`src/rtl/mips_pc_pkg.sv`:
```
// Shared encodings for the multicycle PC sequencer: next-PC source codes,
// jump-field FSM states and the default reset PC.
package mips_pc_pkg;

  localparam logic [1:0] PCSRC_SEQ = 2'b00;
  localparam logic [1:0] PCSRC_BR  = 2'b01;
  localparam logic [1:0] PCSRC_JMP = 2'b10;
  localparam logic [1:0] PCSRC_RSV = 2'b11;

  localparam logic [31:0] DEFAULT_RESET_PC = 32'h0000_0000;

  typedef enum logic {
    S_NOIR = 1'b0,
    S_IRV  = 1'b1
  } pc_state_e;

  // J-type target: upper nibble of the already-incremented PC, word index, byte offset.
  function automatic logic [31:0] jump_target(input logic [31:0] pc, input logic [25:0] jf);
    return {pc[31:28], jf, 2'b00};
  endfunction

endpackage

```
`src/rtl/pc_src_sel.sv`:
```
// Combinational next-PC selector. The reserved source code holds the
// current PC and is flagged as illegal for the caller's fault logic.
module pc_src_sel
  import mips_pc_pkg::*;
(
  input  logic [1:0]  pcsource,
  input  logic [31:0] aluresult,
  input  logic [31:0] aluout,
  input  logic [31:0] jumptarget,
  input  logic [31:0] pc,
  output logic [31:0] next_pc,
  output logic        illegal
);

  // 4:1 source mux with reserved-code decode
  always_comb begin
    next_pc = pc;
    illegal = 1'b0;
    case (pcsource)
      PCSRC_SEQ: next_pc = aluresult;
      PCSRC_BR:  next_pc = aluout;
      PCSRC_JMP: next_pc = jumptarget;
      default: begin
        next_pc = pc;
        illegal = 1'b1;
      end
    endcase
  end

endmodule

```
`src/rtl/pc_jump_seq.sv`:
```
// Program-counter sequencer: PC register, latched jump field, J-type target
// formation, redirect pulse, sticky fault and debug counters.
module pc_jump_seq
  import mips_pc_pkg::*;
#(
  parameter logic [31:0] RESET_PC = DEFAULT_RESET_PC,
  parameter int          CNT_W    = 32
) (
  input  logic             Clk,
  input  logic             Rst,
  input  logic             IRWrite,
  input  logic [31:0]      Instr,
  input  logic             PCWrite,
  input  logic             PCWriteCond,
  input  logic             Zero,
  input  logic [1:0]       PCSource,
  input  logic [31:0]      ALUResult,
  input  logic [31:0]      ALUOut,
  output logic [31:0]      PC,
  output logic [31:0]      JumpTarget,
  output logic             JumpSel,
  output logic             Redirect,
  output logic             Fault,
  output logic [CNT_W-1:0] InstrCount,
  output logic [CNT_W-1:0] JumpCount
);

  pc_state_e        state_p0, state_nxt;
  logic [31:0]      pc_p0;
  logic [25:0]      jfield_p0;
  logic             redirect_p0;
  logic             fault_p0;
  logic [CNT_W-1:0] icnt_p0;
  logic [CNT_W-1:0] jcnt_p0;

  logic [31:0]      next_pc;
  logic             src_illegal;
  logic             we;
  logic             jump_req;
  logic             jump_noir;
  logic             load;
  logic             instr_unused;

  // The opcode bits are decoded elsewhere; only the jump field is kept here.
  assign instr_unused = ^Instr[31:26];

  assign we         = PCWrite | (PCWriteCond & Zero);
  assign jump_req   = we & (PCSource == PCSRC_JMP);
  assign jump_noir  = jump_req & (state_p0 == S_NOIR);
  assign load       = we & ~src_illegal & ~jump_noir;

  assign JumpTarget = jump_target(pc_p0, jfield_p0);
  assign JumpSel    = (PCSource == PCSRC_JMP);
  assign PC         = pc_p0;
  assign Redirect   = redirect_p0;
  assign Fault      = fault_p0;
  assign InstrCount = icnt_p0;
  assign JumpCount  = jcnt_p0;

  pc_src_sel u_src_sel (
    .pcsource   (PCSource),
    .aluresult  (ALUResult),
    .aluout     (ALUOut),
    .jumptarget (JumpTarget),
    .pc         (pc_p0),
    .next_pc    (next_pc),
    .illegal    (src_illegal)
  );

  // Jump-field validity FSM: becomes valid on the first IRWrite, only reset clears it
  always_comb begin
    state_nxt = state_p0;
    case (state_p0)
      S_NOIR:  if (IRWrite) state_nxt = S_IRV;
      S_IRV:   state_nxt = S_IRV;
      default: state_nxt = S_NOIR;
    endcase
  end

  // FSM state register
  always_ff @(posedge Clk) begin
    if (Rst) state_p0 <= S_NOIR;
    else     state_p0 <= state_nxt;
  end

  // PC commit, jump-field latch, redirect pulse and sticky fault
  always_ff @(posedge Clk) begin
    if (Rst) begin
      pc_p0       <= RESET_PC;
      jfield_p0   <= '0;
      redirect_p0 <= 1'b0;
      fault_p0    <= 1'b0;
    end else begin
      if (load) pc_p0 <= next_pc;
      // The jump in this same cycle already consumed the old field via JumpTarget.
      if (IRWrite) jfield_p0 <= Instr[25:0];
      redirect_p0 <= load & ((PCSource == PCSRC_BR) | (PCSource == PCSRC_JMP));
      if (we & (src_illegal | jump_noir)) fault_p0 <= 1'b1;
    end
  end

  // Debug counters, wrapping naturally at CNT_W bits
  always_ff @(posedge Clk) begin
    if (Rst) begin
      icnt_p0 <= '0;
      jcnt_p0 <= '0;
    end else begin
      if (IRWrite) icnt_p0 <= icnt_p0 + 1'b1;
      if (load && (PCSource == PCSRC_JMP)) jcnt_p0 <= jcnt_p0 + 1'b1;
    end
  end

endmodule

```
`config.mk`:
```
export PLATFORM = asap7
export DESIGN_NAME = pc_jump_seq
export DESIGN_NICKNAME = d
export VERILOG_FILES = /design/src/rtl/mips_pc_pkg.sv /design/src/rtl/pc_src_sel.sv /design/src/rtl/pc_jump_seq.sv
export SDC_FILE = /design/constraint.sdc
export NUM_CORES = 1
export LEC_CHECK = 0
export ABC_AREA = 1
export BUFFER_PORTS_ARGS = -buffer_cell BUFx2_ASAP7_75t_R
export CELL_PAD_IN_SITES_DETAIL_PLACEMENT = 1
export CELL_PAD_IN_SITES_GLOBAL_PLACEMENT = 2
export CORE_ASPECT_RATIO = 0.6
export CORE_UTILIZATION = 33
export CORNER = BC
export CTS_CLUSTER_SIZE = 10
export DETAILED_ROUTE_END_ITERATION = 8
export PLACE_DENSITY = 0.85
export SKIP_CTS_REPAIR_TIMING = 1
export SYNTH_ARGS = -nofsm -noshare
export SYNTH_HDL_FRONTEND = slang
export SYNTH_SLANG_ARGS = --single-unit
```
`constraint.sdc`:
```
# times in ps, capacitances in fF
create_clock -name Clk -period 250 [get_ports Clk]
set_clock_uncertainty 5 [all_clocks]
set_input_delay 0 -clock Clk [delete_from_list [all_inputs] [get_ports Clk]]
set_output_delay 0 -clock Clk [all_outputs]
set_load 2 [all_outputs]
```
`asap7_excerpts/config.mk`:
```
# From asap7/config.mk (excerpt)
# The design's config.mk overrides what is set with ?=.
export DONT_USE_CELLS          = *x1p*_ASAP7* *xp*_ASAP7*
export DONT_USE_CELLS          += SDF* ICG*
export MIN_ROUTING_LAYER       ?= M2
export MIN_CLK_ROUTING_LAYER   ?= M4
export MAX_ROUTING_LAYER       ?= M7
```
`asap7_excerpts/tech.lef`:
```
# From asap7/lef/asap7_tech_1x_201209.lef (excerpt)
LAYER M2
  TYPE ROUTING ;
  DIRECTION HORIZONTAL ;
  WIDTH 0.018 ;
  PITCH 0.045 0.036 ;
END M2
LAYER M3
  TYPE ROUTING ;
  DIRECTION VERTICAL ;
  PITCH 0.036 ;
  WIDTH 0.018 ;
END M3
LAYER M4
  TYPE ROUTING ;
  DIRECTION HORIZONTAL ;
  PITCH 0.048 ;
  WIDTH 0.024 ;
END M4
LAYER M5
  TYPE ROUTING ;
  DIRECTION VERTICAL ;
  PITCH 0.048 ;
  WIDTH 0.024 ;
END M5
LAYER M6
  TYPE ROUTING ;
  DIRECTION HORIZONTAL ;
  PITCH 0.064 ;
  WIDTH 0.032 ;
END M6
LAYER M7
  TYPE ROUTING ;
  DIRECTION VERTICAL ;
  PITCH 0.064 ;
  WIDTH 0.032 ;
  TYPE ROUTING ;
  DIRECTION VERTICAL ;
END M7
# From asap7/lef/asap7sc7p5t_28_R_1x_220121a.lef (excerpt)
SITE asap7sc7p5t
  CLASS CORE ;
  SIZE 0.054 BY 0.270 ;
END asap7sc7p5t
```
`asap7_excerpts/setRC.tcl`:
```
# From asap7/setRC.tcl (excerpt)
# kohm/um and fF/um, for estimates until the routed wires are extracted.
set_layer_rc -layer M2 -resistance 4.62311E-02 -capacitance 1.84542E-01
set_layer_rc -layer M3 -resistance 3.63251E-02 -capacitance 1.53955E-01
set_layer_rc -layer M4 -resistance 2.03083E-02 -capacitance 1.89434E-01
set_layer_rc -layer M5 -resistance 1.93005E-02 -capacitance 1.71593E-01
set_layer_rc -layer M6 -resistance 1.18619E-02 -capacitance 1.76146E-01
set_layer_rc -layer M7 -resistance 1.25311E-02 -capacitance 1.47030E-01
set_wire_rc -signal -resistance 3.23151E-02 -capacitance 1.73323E-01
set_wire_rc -clock -resistance 5.13971E-02 -capacitance 1.44549E-01
```
`asap7_excerpts/cells.lib`:
```
/* Excerpt of the cell library that the flow read, with its values unchanged. Cells: for some kinds
   of gate, the type with the most total area after synthesis of run 1. Some cells of the worst
   setup path after synthesis of run 1 are included. Delay tables are given for some arcs of that
   path, cut to the rows and columns near its slews and loads. Units and nominal conditions, the
   same in each file, are given once. Everything else is left out. */
/* asap7/lib/NLDM/asap7sc7p5t_AO_RVT_FF_nldm_211120.lib.gz */
library (asap7sc7p5t_AO_RVT_FF_nldm_211120) {
  delay_model : table_lookup;
  capacitive_load_unit (1,ff);
  leakage_power_unit : "1pW";
  time_unit : "1ps";
  voltage_unit : "1V";
  nom_temperature : 0;
  nom_voltage : 0.77;
  operating_conditions (PVT_0P77V_0C) {
    process : 1;
    temperature : 0;
    voltage : 0.77;
  }
  lu_table_template (delay_template_7x7_x1) {
    variable_1 : input_net_transition;
    variable_2 : total_output_net_capacitance;
  }
  cell (AOI21x1_ASAP7_75t_R) {
    area : 0.11664;
    pin (Y) {
      direction : output;
      function : "(!A1 * !B) + (!A2 * !B)";
      timing () {
        related_pin : "A2";
        timing_sense : negative_unate;
        timing_type : combinational;
        cell_rise (delay_template_7x7_x1) {
          index_1 ("5, 10");
          index_2 ("0.36, 0.72, 1.44");
          values ( \
            "6.61904, 7.57595, 9.43794", \
            "7.76555, 8.77546, 10.6628" \
          );
        }
      }
    }
    pin (A1) {
      direction : input;
      capacitance : 1.23979;
      rise_capacitance : 1.22328;
      fall_capacitance : 1.23979;
    }
    pin (A2) {
      direction : input;
      capacitance : 1.08977;
      rise_capacitance : 1.08884;
      fall_capacitance : 1.08977;
    }
    pin (B) {
      direction : input;
      capacitance : 1.24162;
      rise_capacitance : 1.24162;
      fall_capacitance : 1.23913;
    }
  }
}
/* asap7/lib/NLDM/asap7sc7p5t_INVBUF_RVT_FF_nldm_220122.lib.gz */
library (asap7sc7p5t_INVBUF_RVT_FF_nldm_211120) {
  cell (INVx1_ASAP7_75t_R) {
    area : 0.04374;
    leakage_power () {
      value : 32.6162;
    }
    pin (Y) {
      direction : output;
      function : "!A";
    }
    pin (A) {
      direction : input;
      capacitance : 0.683716;
      rise_capacitance : 0.683678;
      fall_capacitance : 0.683716;
    }
  }
}
/* asap7/lib/NLDM/asap7sc7p5t_OA_RVT_FF_nldm_211120.lib.gz */
library (asap7sc7p5t_OA_RVT_FF_nldm_211120) {
  cell (OA21x2_ASAP7_75t_R) {
    area : 0.10206;
    leakage_power () {
      value : 118.393;
    }
    pin (Y) {
      direction : output;
      function : "(A1 * B) + (A2 * B)";
    }
    pin (A1) {
      direction : input;
      capacitance : 0.618357;
      rise_capacitance : 0.61012;
      fall_capacitance : 0.618357;
    }
    pin (A2) {
      direction : input;
      capacitance : 0.64849;
      rise_capacitance : 0.64849;
      fall_capacitance : 0.648421;
    }
    pin (B) {
      direction : input;
      capacitance : 0.636321;
      rise_capacitance : 0.636321;
      fall_capacitance : 0.629252;
    }
  }
}
/* asap7/lib/NLDM/asap7sc7p5t_SIMPLE_RVT_FF_nldm_211120.lib.gz */
library (asap7sc7p5t_SIMPLE_RVT_FF_nldm_250407) {
  lu_table_template (delay_template_7x7) {
    variable_1 : input_net_transition;
    variable_2 : total_output_net_capacitance;
  }
  cell (NAND2x1_ASAP7_75t_R) {
    area : 0.08748;
    cell_leakage_power : 73.0228;
    leakage_power () {
      value : 73.0228;
    }
    pin (Y) {
      direction : output;
      function : "(!A) + (!B)";
      timing () {
        related_pin : "A";
        timing_sense : negative_unate;
        timing_type : combinational;
        cell_rise (delay_template_7x7) {
          index_1 ("20, 40");
          index_2 ("2.88, 5.76");
          values ( \
            "18.764, 26.4519", \
            "24.8797, 33.49" \
          );
        }
      }
      timing () {
        related_pin : "B";
        timing_sense : negative_unate;
        timing_type : combinational;
        cell_fall (delay_template_7x7) {
          index_1 ("5, 10");
          index_2 ("0.72, 1.44");
          values ( \
            "5.07962, 6.60964", \
            "6.2146, 8.04685" \
          );
        }
      }
    }
    pin (A) {
      direction : input;
      capacitance : 1.07898;
      rise_capacitance : 1.07898;
      fall_capacitance : 1.04531;
    }
    pin (B) {
      direction : input;
      capacitance : 1.08055;
      rise_capacitance : 1.07894;
      fall_capacitance : 1.08055;
    }
  }
  cell (NOR2x1_ASAP7_75t_R) {
    area : 0.08748;
    cell_leakage_power : 45.8729;
    leakage_power () {
      value : 45.8729;
    }
    pin (Y) {
      direction : output;
      function : "(!A * !B)";
      timing () {
        related_pin : "A";
        timing_sense : negative_unate;
        timing_type : combinational;
        cell_fall (delay_template_7x7) {
          index_1 ("10, 20, 40, 80");
          index_2 ("2.88, 5.76");
          values ( \
            "13.7406, 20.5226", \
            "16.8839, 23.7075", \
            "21.8466, 29.9675", \
            "28.4973, 39.1519" \
          );
        }
      }
    }
    pin (A) {
      direction : input;
      capacitance : 1.08944;
      rise_capacitance : 1.05275;
      fall_capacitance : 1.08944;
    }
    pin (B) {
      direction : input;
      capacitance : 1.10419;
      rise_capacitance : 1.10419;
      fall_capacitance : 1.10223;
    }
  }
  cell (XOR2x2_ASAP7_75t_R) {
    area : 0.16038;
    pin (Y) {
      direction : output;
      function : "(A * !B) + (!A * B)";
      timing () {
        related_pin : "A";
        timing_sense : non_unate;
        timing_type : combinational;
        cell_rise (delay_template_7x7) {
          index_1 ("20, 40, 80");
          index_2 ("1.44, 2.88, 5.76");
          values ( \
            "27.5547, 30.1879, 34.6614", \
            "31.3886, 34.001, 38.463", \
            "37.0121, 39.6316, 44.0942" \
          );
        }
      }
    }
    pin (A) {
      direction : input;
      capacitance : 0.995826;
      rise_capacitance : 0.918719;
      fall_capacitance : 0.995826;
    }
    pin (B) {
      direction : input;
      capacitance : 1.08174;
      rise_capacitance : 1.08174;
      fall_capacitance : 1.0752;
    }
  }
}
/* asap7/lib/NLDM/asap7sc7p5t_SEQ_RVT_FF_nldm_220123.lib */
library (asap7sc7p5t_SEQ_RVT_FF_nldm_220123) {
  lu_table_template (delay_template_7x7) {
    variable_1 : input_net_transition;
    variable_2 : total_output_net_capacitance;
  }
  cell (DFFHQNx1_ASAP7_75t_R) {
    area : 0.2916;
    leakage_power () {
      value : 150.698;
    }
    pin (QN) {
      direction : output;
      function : "IQN";
      timing () {
        related_pin : "CLK";
        timing_sense : non_unate;
        timing_type : rising_edge;
        cell_rise (delay_template_7x7) {
          index_1 ("5, 10, 20");
          index_2 ("2.88, 5.76");
          values ( \
            "42.5329, 51.6495", \
            "44.0722, 53.2093", \
            "46.6707, 55.7888" \
          );
        }
      }
    }
    pin (CLK) {
      direction : input;
      capacitance : 0.52201;
      rise_capacitance : 0.517449;
      fall_capacitance : 0.52201;
    }
    pin (D) {
      direction : input;
      capacitance : 0.62135;
      rise_capacitance : 0.62135;
      fall_capacitance : 0.619256;
    }
    ff (IQN,IQNN) {
      clocked_on : "CLK";
      next_state : "!D";
    }
  }
}
```
=== Word-level counts from Yosys, hierarchy flattened ===
Cells that the tools add are included.

* $add $sub $neg: 2
* Multipliers: 0
* Divide/modulo/power cells: 0
* $lt $le $gt $ge: 0
* Eq/ne operators: 2
* Shift-type cells: 0
* Multiplexer cells: 4
* Bitwise gates (word level): 13
* Reductions and logical operators: 7

{| class="wikitable"
|+ Operators with widths
! kind !! count
|-
| 32-bit one-hot mux with 3 select lines || 1
|-
| 32-bit by 1-bit adder with 32-bit output (second input constant) || 2
|-
| 1-bit AND || 7
|-
| 1-bit NOT || 3
|-
| 1-bit OR || 3
|-
| 3-bit AND reduction || 1
|-
| 3-bit nonzero test || 1
|-
| 3-bit OR reduction || 1
|-
| 2-bit by 1-bit == test with 1-bit output (second input constant) || 1
|-
| 2-bit == test (second input constant) || 1
|-
| 2-bit logical NOT || 1
|-
| 1-bit 2-to-1 mux || 2
|-
| 1-bit one-hot mux with 2 select lines || 1
|-
| 2-bit AND reduction || 1
|-
| 2-bit nonzero test || 1
|-
| 1-bit logical AND || 1
|}

* Register bits: 125
* Bits in latches: 0
* Bits in writable memories: 0
* Bits in read-only memories: 0
* Input bits: 104
* Output and inout port bits: 131
* Word-level logic and storage cells: 36
* Memories: 0

=== Longest topological paths before layout ===
Gate-level depths: netlist of run 1.

* Depth after elaboration: 7
* Mapped depth: 8
* Gate-level depth less buffers: 8

=== Hierarchy ===
A second synthesis of run 1 with hierarchy kept.

* Cell total of the unflattened synthesis: 1,199
* Area, all modules: 135.507 µm²

{| class="wikitable"
|+ By module, submodules not included
! module !! times used !! cells an instance !! area an instance (µm²) !! seq. area each (µm²)
|-
| pc_jump_seq || 1 || 852 || 102.643 || 36.450
|-
| pc_src_sel || 1 || 347 || 32.863 || 0.000
|}

=== Least setup slack after synthesis of run 1 ===
Ideal clock, no wire load.

* Path type: reg-to-reg
* Start point: reg jcnt_p0[0], in the netlist JumpCount[0]
* End point: reg jcnt_p0[16], in the netlist JumpCount[16]
* Library setup time: 13.9 ps
* Arrival time: 192.3 ps
* Data required time: 231.1 ps
* Setup slack: 38.9 ps
* Cell stages (with the launch flop): 8
* Path buffers: 0
* Clock period less this slack: 211.1 ps
* Path through: DFFHQNx1 > NOR2x1 > NAND2x1 > NOR2x1 > NAND2x1 > XOR2x2 > NAND2x1 > AOI21x1

* Cells in the longest elaborated chain, start to end: 1

{| class="wikitable"
|+ RTL lines
! what !! line !! source
|-
| start: declaration || pc_jump_seq.sv:34 || <nowiki>logic [CNT_W-1:0] jcnt_p0;</nowiki>
|-
| start signal: assignment || pc_jump_seq.sv:109 || <nowiki>if (load && (PCSource == PCSRC_JMP)) jcnt_p0 <= jcnt_p0 + 1'b1;</nowiki>
|-
| 32-bit by 1-bit adder with 32-bit output || pc_jump_seq.sv:109 ||
|}

Every way passes these cells.
A chain may end at the register's enable or synchronous reset.

=== Final worst setup path of run 1 ===
* Start point: reg jcnt_p0[1], in the netlist JumpCount[1]
* End point: reg jcnt_p0[24], in the netlist JumpCount[24]

The elaborated chain is that of the path after synthesis.

=== The excerpt's cells in the synthesized netlist of run 1 ===
{| class="wikitable"
|+ Instances and area
! cell type !! count !! area of all instances (µm²)
|-
| DFFHQNx1 || 125 || 36.450
|-
| OA21x2 || 133 || 13.574
|-
| NOR2x1 || 121 || 10.585
|-
| NAND2x1 || 98 || 8.573
|-
| INVx1 || 154 || 6.736
|-
| AOI21x1 || 33 || 3.849
|-
| XOR2x2 || 4 || 0.642
|-
| other types (22) || 263 || 28.533
|-
| total || 931 || 108.942
|}

=== Slew, load and delay along the worst setup path after synthesis of run 1 ===
Ideal clock, no wire load.

* Path type: reg-to-reg
* Launch clock arrival: 0.0 ps

{| class="wikitable"
|+ Arcs
! cell type !! timing arc !! transitions !! input slew (ps) !! load capacitance (fF) !! cell delay (ps) !! output arrival (ps)
|-
| DFFHQNx1 || CLK->QN || rise->rise || 0.0 || 4.47 || 46.0 || 46.0
|-
| NOR2x1 || A->Y || rise->fall || 34.8 || 4.59 || 25.2 || 71.2
|-
| NAND2x1 || A->Y || fall->rise || 31.7 || 3.05 || 22.8 || 94.0
|-
| NOR2x1 || A->Y || rise->fall || 27.9 || 5.50 || 25.5 || 119.5
|-
| NAND2x1 || A->Y || fall->rise || 34.3 || 4.47 || 27.7 || 147.3
|-
| XOR2x2 || A->Y || rise->rise || 36.1 || 1.08 || 30.0 || 177.3
|-
| NAND2x1 || B->Y || rise->fall || 8.3 || 1.09 || 6.7 || 184.0
|-
| AOI21x1 || A2->Y || fall->rise || 9.1 || 0.62 || 8.3 || 192.3
|}

* Arrival time: 192.3 ps
* Data required time: 231.1 ps
* Setup slack: 38.9 ps

==> out/metrics.csv, run 1 <==
metric,value,unit
worst_path_largest_cell_delay,48,ps
critPathKind,reg -> reg,
syn_inst,931,
cts_made_buffers,17,
gp_congestion,0.569,
slew_violations,0,
first_pass_iters,4,
count_of_antenna_diodes_in_the_layout,0,
power.ir.vdd_worst,6600,uV
grt_util_all_layers,9.27,%
cts-root-to-sink-buffers,2,
yosysWarningCount,1,
grt_pass1_vias,8432,
finalHoldViolCount,12,
share_of_post_route_cells_with_drive_strength_above_1,50.6,%
final.hold.worst_slack,-14.0,ps
first_pass_grt_wire_length,4690,um
detailed_place.area,126,um^2
largest_net_degree_at_the_start_of_global_routing,42,
postRouteWirelength,3670,um
die-area,409,um^2
cts_max_level,4,
cp_max_fo,6,
layout_net_count,1502,
fp-row-count,51,
worstHoldPathType,in -> reg,
setup_repair_after_global_routing_missed_its_margin,false,
synth.yosys.seq_area_share,33.5,%
timing.critical_path.from_type,flop,
placeableCoreArea,322,um^2
violations,negative hold slack,
layout_min_cycle_time,233,ps
synth_area,109,um^2
routed-via-count,10259,
worst_slew_pin_slew,130,ps
floorplan.initialDensity,33.8,%
remaining_drc_errors,0,
critPathArrivalTime,272,ps
gr-total-overflow,0,
run_status,"finished, violations left",
worst_skew_pair.late_latency,62,ps
finalSetupViolations,0,
io-pin-count,235,
synth_cell_types,29,
required,289,ps
fmaxAchievable,4.29,GHz
io_buffers,226,
tritoncts,built,
num-fill-cells,2313,
critical_path_cell_sequence,"NOR2x1, NAND2x1, NOR2x1, NAND2x1, INVx1, AOI21x1, OAI21x1, AOI21x1",
timing.critical_path.to_type,flop,
post-route-cell-area,153,um^2
synth.avg_cell_area,0.117,um^2
cell_chosen_for_the_clock_root,BUFx8,
final_worst_path_cycle_share,93.3,%
final_antenna_net_count,0,
clk_pin_slew,10,ps
post_drt_wl_per_cell,2.42,um
timing.critical_path.slowest_stage_cell,DFFHQNx1,
drt_first_iter_violations,162,
dieWidth,25.5,um
die-height,16.1,um
slew-limit-headroom,59.4,%
cap_violations,0,
leakage,90.7,nW
total_negative_setup_slack,0,ps
clock_sinks,125,
routed_via_density,6.78,
yosys_register_bits,125,
area_growth_syn_to_layout,40.1,%
powerDensity,16500,nW/um^2
detailedPlacementHpwl,2420,um
state kept, by name (all words and copies together) (netlist names):
signal / flops
state_p0: 1
PC: 32
InstrCount: 32
JumpCount: 32
Redirect: 1
Fault: 1
jfield_p0: 26
metrics by stage:
stage	power (mW)	cells	setup WS, ps	util (%)
global route	2.56	1513	9.08	47.4
detailed placement	1.13	1227	24.7	39.2
finish	2.51	1513	16.6	47.4
floorplan	1.04	932	38.9	-
global placement	1.13	1227	28.5	39.2
CTS	2.40	1259	21.4	41.7
worst max-delay path: cells and delay by family (launching register included):
family                 cells  cell delay, ps
AOI/OAI and AO/OA          3              32
and+or+nand+nor            4             113
DFF                        1              48
buffers and inverters      1              18
synth_stat cells, drive strengths merged:
cell type / count / area, um^2
OR3: 2 / 0.175
OR2: 1 / 0.0875
AO221: 26 / 3.79
NAND2: 99 / 8.72
AOI221: 1 / 0.204
AOI211: 3 / 0.525
AND3: 46 / 4.02
NOR2: 124 / 11.0
BUF: 49 / 3.82
AND2: 36 / 3.15
TIELO: 1 / 0.0437
NOR3: 21 / 3.37
OAI21: 28 / 3.27
OA21: 133 / 13.6
AOI21: 33 / 3.85
XOR2: 4 / 0.642
DFFHQN: 125 / 36.5
AND4: 5 / 0.510
AO22: 6 / 0.787
INV: 157 / 6.94
NAND3: 16 / 2.57
OA211: 4 / 0.467
AO21: 11 / 0.962
where the power goes:
part / switching (mW) / leakage [nW] / internal [mW]
Combinational: 0.192 / 62.4 / 0.228
Sequential: 0.0114 / 20.3 / 0.796
Clock: 0.395 / 7.95 / 0.889
per-layer routing:
layer  part of all wire [%]  vias to the layer above  global-route usage, %  wire length (um)
M5                      4.8                        0                   3.79               176
M6                        0                        0                      0                 0
M7                        0                        -                      0                 0
M4                      8.7                      186                   2.60               318
M3                       45                      647                   15.7              1670
M1                        -                     3936                      -                 -
M2                       41                     5490                   23.7              1510
final timing paths:
path	start	endpoint	slack [ps]	cells past startpoint
worst max-delay path	JumpCount[1]	JumpCount[24]	17	8
worst min-delay path	Instr[6]	jfield_p0[6]	-14	5
worst max register to register	JumpCount[1]	JumpCount[24]	17	8
worst min register to register	state_p0	state_p0	35	1
cell families after synthesis:
logic type	count (synthesis)	synth area share (%)
xor gates and xnor gates	4	0.589
DFF	125	33.5
other	1	0.0401
buffers and inverters	206	9.88
and+or+nand+nor	350	30.9
AOI/OAI and AO/OA	245	25.2
area by class of cell:
| type | count | area [um^2] | area share (%) |
|---|---|---|---|
| multi-input combinational | 599 | 61.7 | 40.4 |
| sequential | 125 | 36.5 | 23.9 |
| timing repair buffer | 496 | 36.5 | 23.9 |
| clock buffer | 28 | 7.73 | 5.06 |
| inverter | 157 | 6.95 | 4.55 |
| tap | 102 | 2.97 | 1.95 |
| clock inverter | 4 | 0.350 | 0.229 |
| tie | 2 | 0.0875 | 0.0573 |
cell usage in the layout (no fill, tap or decap), types with 3 or more instances in the layout:
master / instances
BUFx3: 15
XOR2x2: 4
NAND2x1: 98
AND4x1: 5
AO22x1: 6
AO221x1: 26
BUFx12: 5
AND2x2: 36
NOR3x1: 21
NOR2x1: 121
NOR2x2: 3
INVx3: 4
BUFx2: 482
DFFHQNx1: 125
AOI21x1: 33
OA211x2: 4
INVx1: 153
AOI211x1: 3
AO21x1: 11
OA21x2: 133
NAND3x1: 16
AND3x1: 46
BUFx16f: 16
OAI21x1: 28
Note: power is estimated with default switching activity, not from simulation.
==> run 2, diff against run 1 <==
--- a/config.mk
+++ b/config.mk
@@ -10,6 +10,7 @@
 export CELL_PAD_IN_SITES_DETAIL_PLACEMENT = 1
 export CELL_PAD_IN_SITES_GLOBAL_PLACEMENT = 2
 export CORE_ASPECT_RATIO = 0.6
+export CORE_MARGIN = 1.5
 export CORE_UTILIZATION = 33
 export CORNER = BC
 export CTS_CLUSTER_SIZE = 10
==> run 2 against run 1 <==
  * The run still ends with negative hold slack unresolved
  * Critical path depth stayed put
  * Routed wire length is 3.9% higher
  * Clock power hardly changed
  * Sequential share of layout area hardly changed
  * Setup slack better by 3.0 ps
  * Via count is 1.8% higher
  * Sequential power hardly changed
  * Register-to-register slack better by 3 ps
  * Global-route usage is 0.46 points lower
  * Largest cell class unchanged
  * Largest power group unchanged
  * Highest routed layer unchanged
==> out/metrics.csv, run 2 (same netlist as run 1, synthesis figures left out) <==
metric,value,unit,change
detailedPlacementHpwl,2570,um,was 2420 um
net_load_switching_power,605,uW,was 599 uW
critPathArrivalTime,269,ps,was 272 ps
worstHoldPathType,in -> reg,,unchanged
most-common-layout-cells,"BUFx2, INVx1, OA21x2",,unchanged
cts-root-to-sink-buffers,2,,unchanged
setup_repair_after_global_routing_missed_its_margin,false,,unchanged
cell_chosen_for_the_clock_root,BUFx8,,unchanged
timing.critical_path.slowest_stage_cell,DFFHQNx1,,unchanged
first_pass_grt_wire_length,4860,um,was 4690 um
gp_congestion,0.575,,was 0.569
tritoncts,built,,unchanged
finalHoldViolCount,14,,was 12
leakage,91.0,nW,was 90.7 nW
finalSetupViolations,0,,unchanged
cts_made_buffers,17,,unchanged
violations,negative hold slack,,unchanged
layout_net_count,1503,,was 1502
cp_max_fo,6,,unchanged
io-pin-count,235,,unchanged
sw_frac_of_total,24.0,%,was 23.8%
die-area,452,um^2,was 409 um^2
cts_max_level,4,,unchanged
share_clk_of_total_power,51.2,%,was 51.1%
share_of_post_route_cells_with_drive_strength_above_1,50.6,%,about the same
timing.reg2reg.worst_path_depth,8,,unchanged
powerDensity,16500,nW/um^2,about the same
slew-limit-headroom,58.4,%,was 59.4%
run_status,"finished, violations left",,unchanged
dieWidth,26.5,um,was 25.5 um
final.hold.worst_slack,-12.4,ps,was -14.0 ps
layout_min_cycle_time,230,ps,was 233 ps
routed-via-count,10439,,was 10259
mostFrequentLayoutCell,BUFx2,,unchanged
cellInternalPower,1.92,mW,was 1.91 mW
cap_violations,0,,unchanged
worst_skew_pair.late_latency,61,ps,was 62 ps
ff2ff_setup_slack,20,ps,was 17 ps
power.ir.vdd_worst,6170,uV,was 6600 uV
wl_m2,1540,um,was 1510 um
wl_m4,346,um,was 318 um
timing.critical_path.from_type,flop,,unchanged
final_antenna_net_count,0,,unchanged
fmaxAchievable,4.34,GHz,was 4.29 GHz
clk_pin_slew,10,ps,about the same
final_worst_path_cycle_share,92.1,%,was 93.3%
io_buffers,226,,unchanged
area_growth_syn_to_layout,40.4,%,was 40.1%
fp-row-count,51,,unchanged
required,289,ps,about the same
postRouteWirelength,3810,um,was 3670 um
top_layer_used,M5,,unchanged
grt_pass1_vias,8250,,was 8432
remaining_drc_errors,0,,unchanged
num-fill-cells,2342,,was 2313
design_power,2.52,mW,was 2.51 mW
die-height,17.1,um,was 16.1 um
combPwrFrac,16.8,%,was 16.7%
m3_wirelength,1750,um,was 1670 um
critical_path_buf_inv_count,1,,unchanged
sequentialPowerShare,32.0,%,was 32.2%
timing.critical_path.max_delay_family,simple AND/OR/NAND/NOR gates,,unchanged
count_of_antenna_diodes_in_the_layout,0,,unchanged
worst_path_largest_cell_delay,48,ps,about the same
timing.critical_path.to_type,flop,,unchanged
drt_first_iter_violations,192,,was 162
routed_via_density,6.89,,was 6.78
post_drt_wl_per_cell,2.52,um,was 2.42 um
floorplan.initialDensity,33.8,%,about the same
worst_slew_pin_slew,133,ps,was 130 ps
slew_violations,0,,unchanged
total_negative_setup_slack,0,ps,unchanged
hold_depth,5,,unchanged
critical_path_cell_sequence,"NOR2x1, NAND2x1, NOR2x1, NAND2x1, INVx1, AOI21x1, OAI21x1, AOI21x1",,unchanged
placeableCoreArea,323,um^2,was 322 um^2
first_pass_iters,4,,unchanged
path_depth,8,,unchanged
grt_util_all_layers,8.80,%,was 9.27%
largest_net_degree_at_the_start_of_global_routing,36,,was 42
clock_sinks,125,,unchanged
gr-total-overflow,0,,unchanged
critPathKind,reg -> reg,,unchanged
run 2: cell count changes in the layout (fill, tap and decap cells not counted):
cell,previous run,this run
BUFx12,5,3
BUFx3,15,13
BUFx6f,1,4
BUFx24,2,3
BUFx2,482,483
run 2: power groups by stage:
stage / logic, mW / registers (mW) / clock network (mW)
after detailed placement: 0.308 / 0.827 / 0
after floorplan: 0.211 / 0.826 / 0
after CTS: 0.309 / 0.808 / 1.30
final: 0.424 / 0.808 / 1.29
after global placement: 0.307 / 0.827 / 0
after global routing: 0.439 / 0.809 / 1.33
run 2: path summary, 6_finish.rpt:
| path | startpoint | to |
|---|---|---|
| setup reg to reg | JumpCount[1] | JumpCount[24] |
| hold / removal | Instr[19] | jfield_p0[19] |
| hold reg to reg | state_p0 | state_p0 |
| setup / recovery | JumpCount[1] | JumpCount[24] |
run 2: worst register-to-register path, stage by stage (launching register included):
cell	delay, ps
DFFHQNx1	48
NOR2x1	25
NAND2x1	25
NOR2x1	30
NAND2x1	34
INVx1	18
AOI21x1	12
OAI21x1	10
AOI21x1	11
run 2: area by class of cell:
| class | count | area, um^2 | area share [%] |
|---|---|---|---|
| Sequential cell | 125 | 36.5 | 23.8 |
| Timing Repair Buffer | 497 | 36.7 | 24.0 |
| Clock buffer | 28 | 7.77 | 5.08 |
| Inverter | 157 | 6.95 | 4.55 |
| Clock inverter | 4 | 0.350 | 0.229 |
| Tap cell | 102 | 2.97 | 1.94 |
| Tie cell | 2 | 0.0875 | 0.0572 |
| Multi-Input combinational cell | 599 | 61.7 | 40.3 |
run 2: metrics by stage:
stage	instance area, um^2	instances	utilization (%)	worst slack, ps	hold WS, ps
final	153	1514	47.4	19.6	-12.4
after global routing	153	1514	47.4	11.3	-15.4
after CTS	134	1260	41.7	22.2	-53.6
after detailed placement	126	1228	39.2	27.3	11.9
after global placement	126	1228	39.2	31.0	11.7
after floorplan	109	932	-	38.9	0.115
run 2: layer usage:
metal	up-vias	GRT usage, %
M7	-	0
M6	0	0
M5	0	3.14
M4	183	3.04
M3	659	15.3
M2	5659	21.8
M1	3938	-
==> run 3, diff against run 2 <==
--- a/config.mk
+++ b/config.mk
@@ -15,6 +15,7 @@
 export CORNER = BC
 export CTS_CLUSTER_SIZE = 10
 export DETAILED_ROUTE_END_ITERATION = 8
+export MAX_ROUTING_LAYER = M5
 export PLACE_DENSITY = 0.85
 export SKIP_CTS_REPAIR_TIMING = 1
 export SYNTH_ARGS = -nofsm -noshare
==> run 3 against run 2 <==
  * The run still ends with negative hold slack unresolved
  * Cell count is 0.13% lower
  * Clock power up 4%
  * Global-route usage rose by 2.6 points
  * Flip-flop and latch count stayed put
  * Largest power group unchanged
  * Highest routed layer unchanged
==> out/metrics.csv, run 3 (same netlist as run 1, synthesis figures left out) <==
metric,value,unit,change
run_status,"finished, violations left",,unchanged
violations,negative hold slack,,unchanged
timing.critical_path.max_delay_family,simple AND/OR/NAND/NOR gates,,unchanged
leakage,91.4,nW,was 91.0 nW
first_pass_iters,5,,was 4
critPathKind,reg -> reg,,unchanged
area_growth_syn_to_layout,40.7,%,was 40.4%
layout_min_cycle_time,230,ps,about the same
final_antenna_net_count,0,,unchanged
postRouteWirelength,3840,um,was 3810 um
finalHoldViolCount,14,,unchanged
required,288,ps,was 289 ps
critical_path_capture_point,JumpCount[24],,unchanged
fp-row-count,51,,unchanged
post-route-cell-area,153,um^2,about the same
worstHoldPathType,in -> reg,,unchanged
setup_repair_after_global_routing_missed_its_margin,false,,unchanged
regToRegEndpoint,JumpCount[24],,unchanged
largest_net_degree_at_the_start_of_global_routing,36,,unchanged
routed_via_density,6.79,,was 6.89
cts-root-to-sink-buffers,2,,unchanged
worst_path_largest_cell_delay,48,ps,about the same
worst_slew_pin_slew,124,ps,was 133 ps
placement.setup.worst_slack,28.1,ps,was 27.3 ps
grt_util_all_layers,11.4,%,was 8.80%
timing.critical_path.slowest_stage_cell,DFFHQNx1,,unchanged
utilization,47.5,%,was 47.4%
tritoncts,built,,unchanged
grt_pass1_vias,8290,,was 8250
cts_made_buffers,17,,unchanged
slew-limit-headroom,61.3,%,was 58.4%
worst_skew_pair.late_latency,61,ps,about the same
post_drt_wl_per_cell,2.54,um,was 2.52 um
gp_congestion,0.624,,was 0.575
cell_chosen_for_the_clock_root,BUFx8,,unchanged
routed-via-count,10274,,was 10439
power.ir.vdd_worst,6390,uV,was 6170 uV
setup_slack,19.9,ps,was 19.6 ps
die-height,17.1,um,unchanged
floorplan.initialDensity,33.8,%,unchanged
total_negative_setup_slack,0,ps,unchanged
powerDensity,16800,nW/um^2,was 16500 nW/um^2
share_of_post_route_cells_with_drive_strength_above_1,50.6,%,about the same
critPathArrivalTime,268,ps,was 269 ps
cp_max_fo,6,,unchanged
cts_max_level,4,,unchanged
timing.critical_path.to_type,flop,,unchanged
timing.reg2reg.worst_path_depth,8,,unchanged
critical_path_cell_sequence,"NOR2x1, NAND2x1, NOR2x1, NAND2x1, INVx1, AOI21x1, OAI21x1, AOI21x1",,unchanged
path_depth,8,,unchanged
drt_first_iter_violations,202,,was 192
final_worst_path_cycle_share,92.0,%,was 92.1%
io-pin-count,235,,unchanged
final.hold.worst_slack,-11.7,ps,was -12.4 ps
remaining_drc_errors,0,,unchanged
most-common-layout-cells,"BUFx2, INVx1, OA21x2",,unchanged
fmaxAchievable,4.35,GHz,was 4.34 GHz
dieWidth,26.5,um,unchanged
ff2ff_setup_slack,20,ps,about the same
startpoint,JumpCount[1],,unchanged
die-area,452,um^2,unchanged
count_of_antenna_diodes_in_the_layout,0,,unchanged
layout_net_count,1501,,was 1503
multi_input_comb_area,61.7,um^2,unchanged
io_buffers,226,,unchanged
mostFrequentLayoutCell,BUFx2,,unchanged
placeableCoreArea,323,um^2,unchanged
first_pass_grt_wire_length,4860,um,about the same
finalSetupViolations,0,,unchanged
clock_sinks,125,,unchanged
slew_violations,0,,unchanged
gr-total-overflow,0,,unchanged
seqCellArea,36.5,um^2,unchanged
source_of_the_worst_register_to_register_timing_path,JumpCount[1],,unchanged
timing.critical_path.from_type,flop,,unchanged
critical_path_buf_inv_count,1,,unchanged
cap_violations,0,,unchanged
detailed_place.area,126,um^2,about the same
detailedPlacementHpwl,2570,um,about the same
num-fill-cells,2311,,was 2342
clk_pin_slew,10,ps,about the same
[run 3: cell count changes in the layout (fill, tap and decap cells not counted), sizes merged]
cell,change
BUF,-1
INV,-1
[run 3: how the worst min path moves through the flow]
stage / startpoint / end / slack (ps) / depth (start not counted)
after CTS: Instr[0] / jfield_p0[0] / -53 / 2
final: Instr[9] / jfield_p0[9] / -12 / 5
after global routing: Instr[9] / jfield_p0[9] / -16 / 5
after global placement: Instr[8] / jfield_p0[8] / 12 / 2
after floorplan: Instr[10] / jfield_p0[10] / 0.1 / 1
after detailed placement: Instr[11] / jfield_p0[11] / 12 / 2
[run 3: worst min-delay path, stage by stage]
cell	delay, ps
BUFx2	11
BUFx2	12
BUFx2	12
OA21x2	15
BUFx2	12
[run 3: final cells by class]
cell class,instances,area share [%]
tie,2,0.0571
clock buffer,29,5.38
tap,102,1.94
sequential,125,23.8
clock inverter,3,0.162
multi-input combinational,599,40.2
inverter,157,4.54
timing repair buffer,495,23.9
[run 3: metrics by stage]
stage	std cells	power, mW
2_1_floorplan	932	1.04
3_3_place_gp	1227	1.13
3_5_place_dp	1227	1.13
4_1_cts	1259	2.47
5_1_grt	1512	2.63
6_report	1512	2.57
[run 3: metal layers]
metal  part of all wire, %  up-vias  routed length, um  track usage, %
M7                       0        -                  0               -
M6                       0        0                  0               -
M5                     4.2        0                160            2.67
M4                     8.5      175                325            3.25
M3                      47      600               1800            15.9
M2                      41     5565               1560            21.3
M1                       -     3934                  -               -
[run 3: power by group]
| part | switching, mW | internal, mW | total (mW) | leakage (nW) |
|---|---|---|---|---|
| registers | 0.0118 | 0.797 | 0.808 | 20.3 |
| clock network | 0.391 | 0.947 | 1.34 | 8.41 |
| logic | 0.194 | 0.230 | 0.424 | 62.6 |
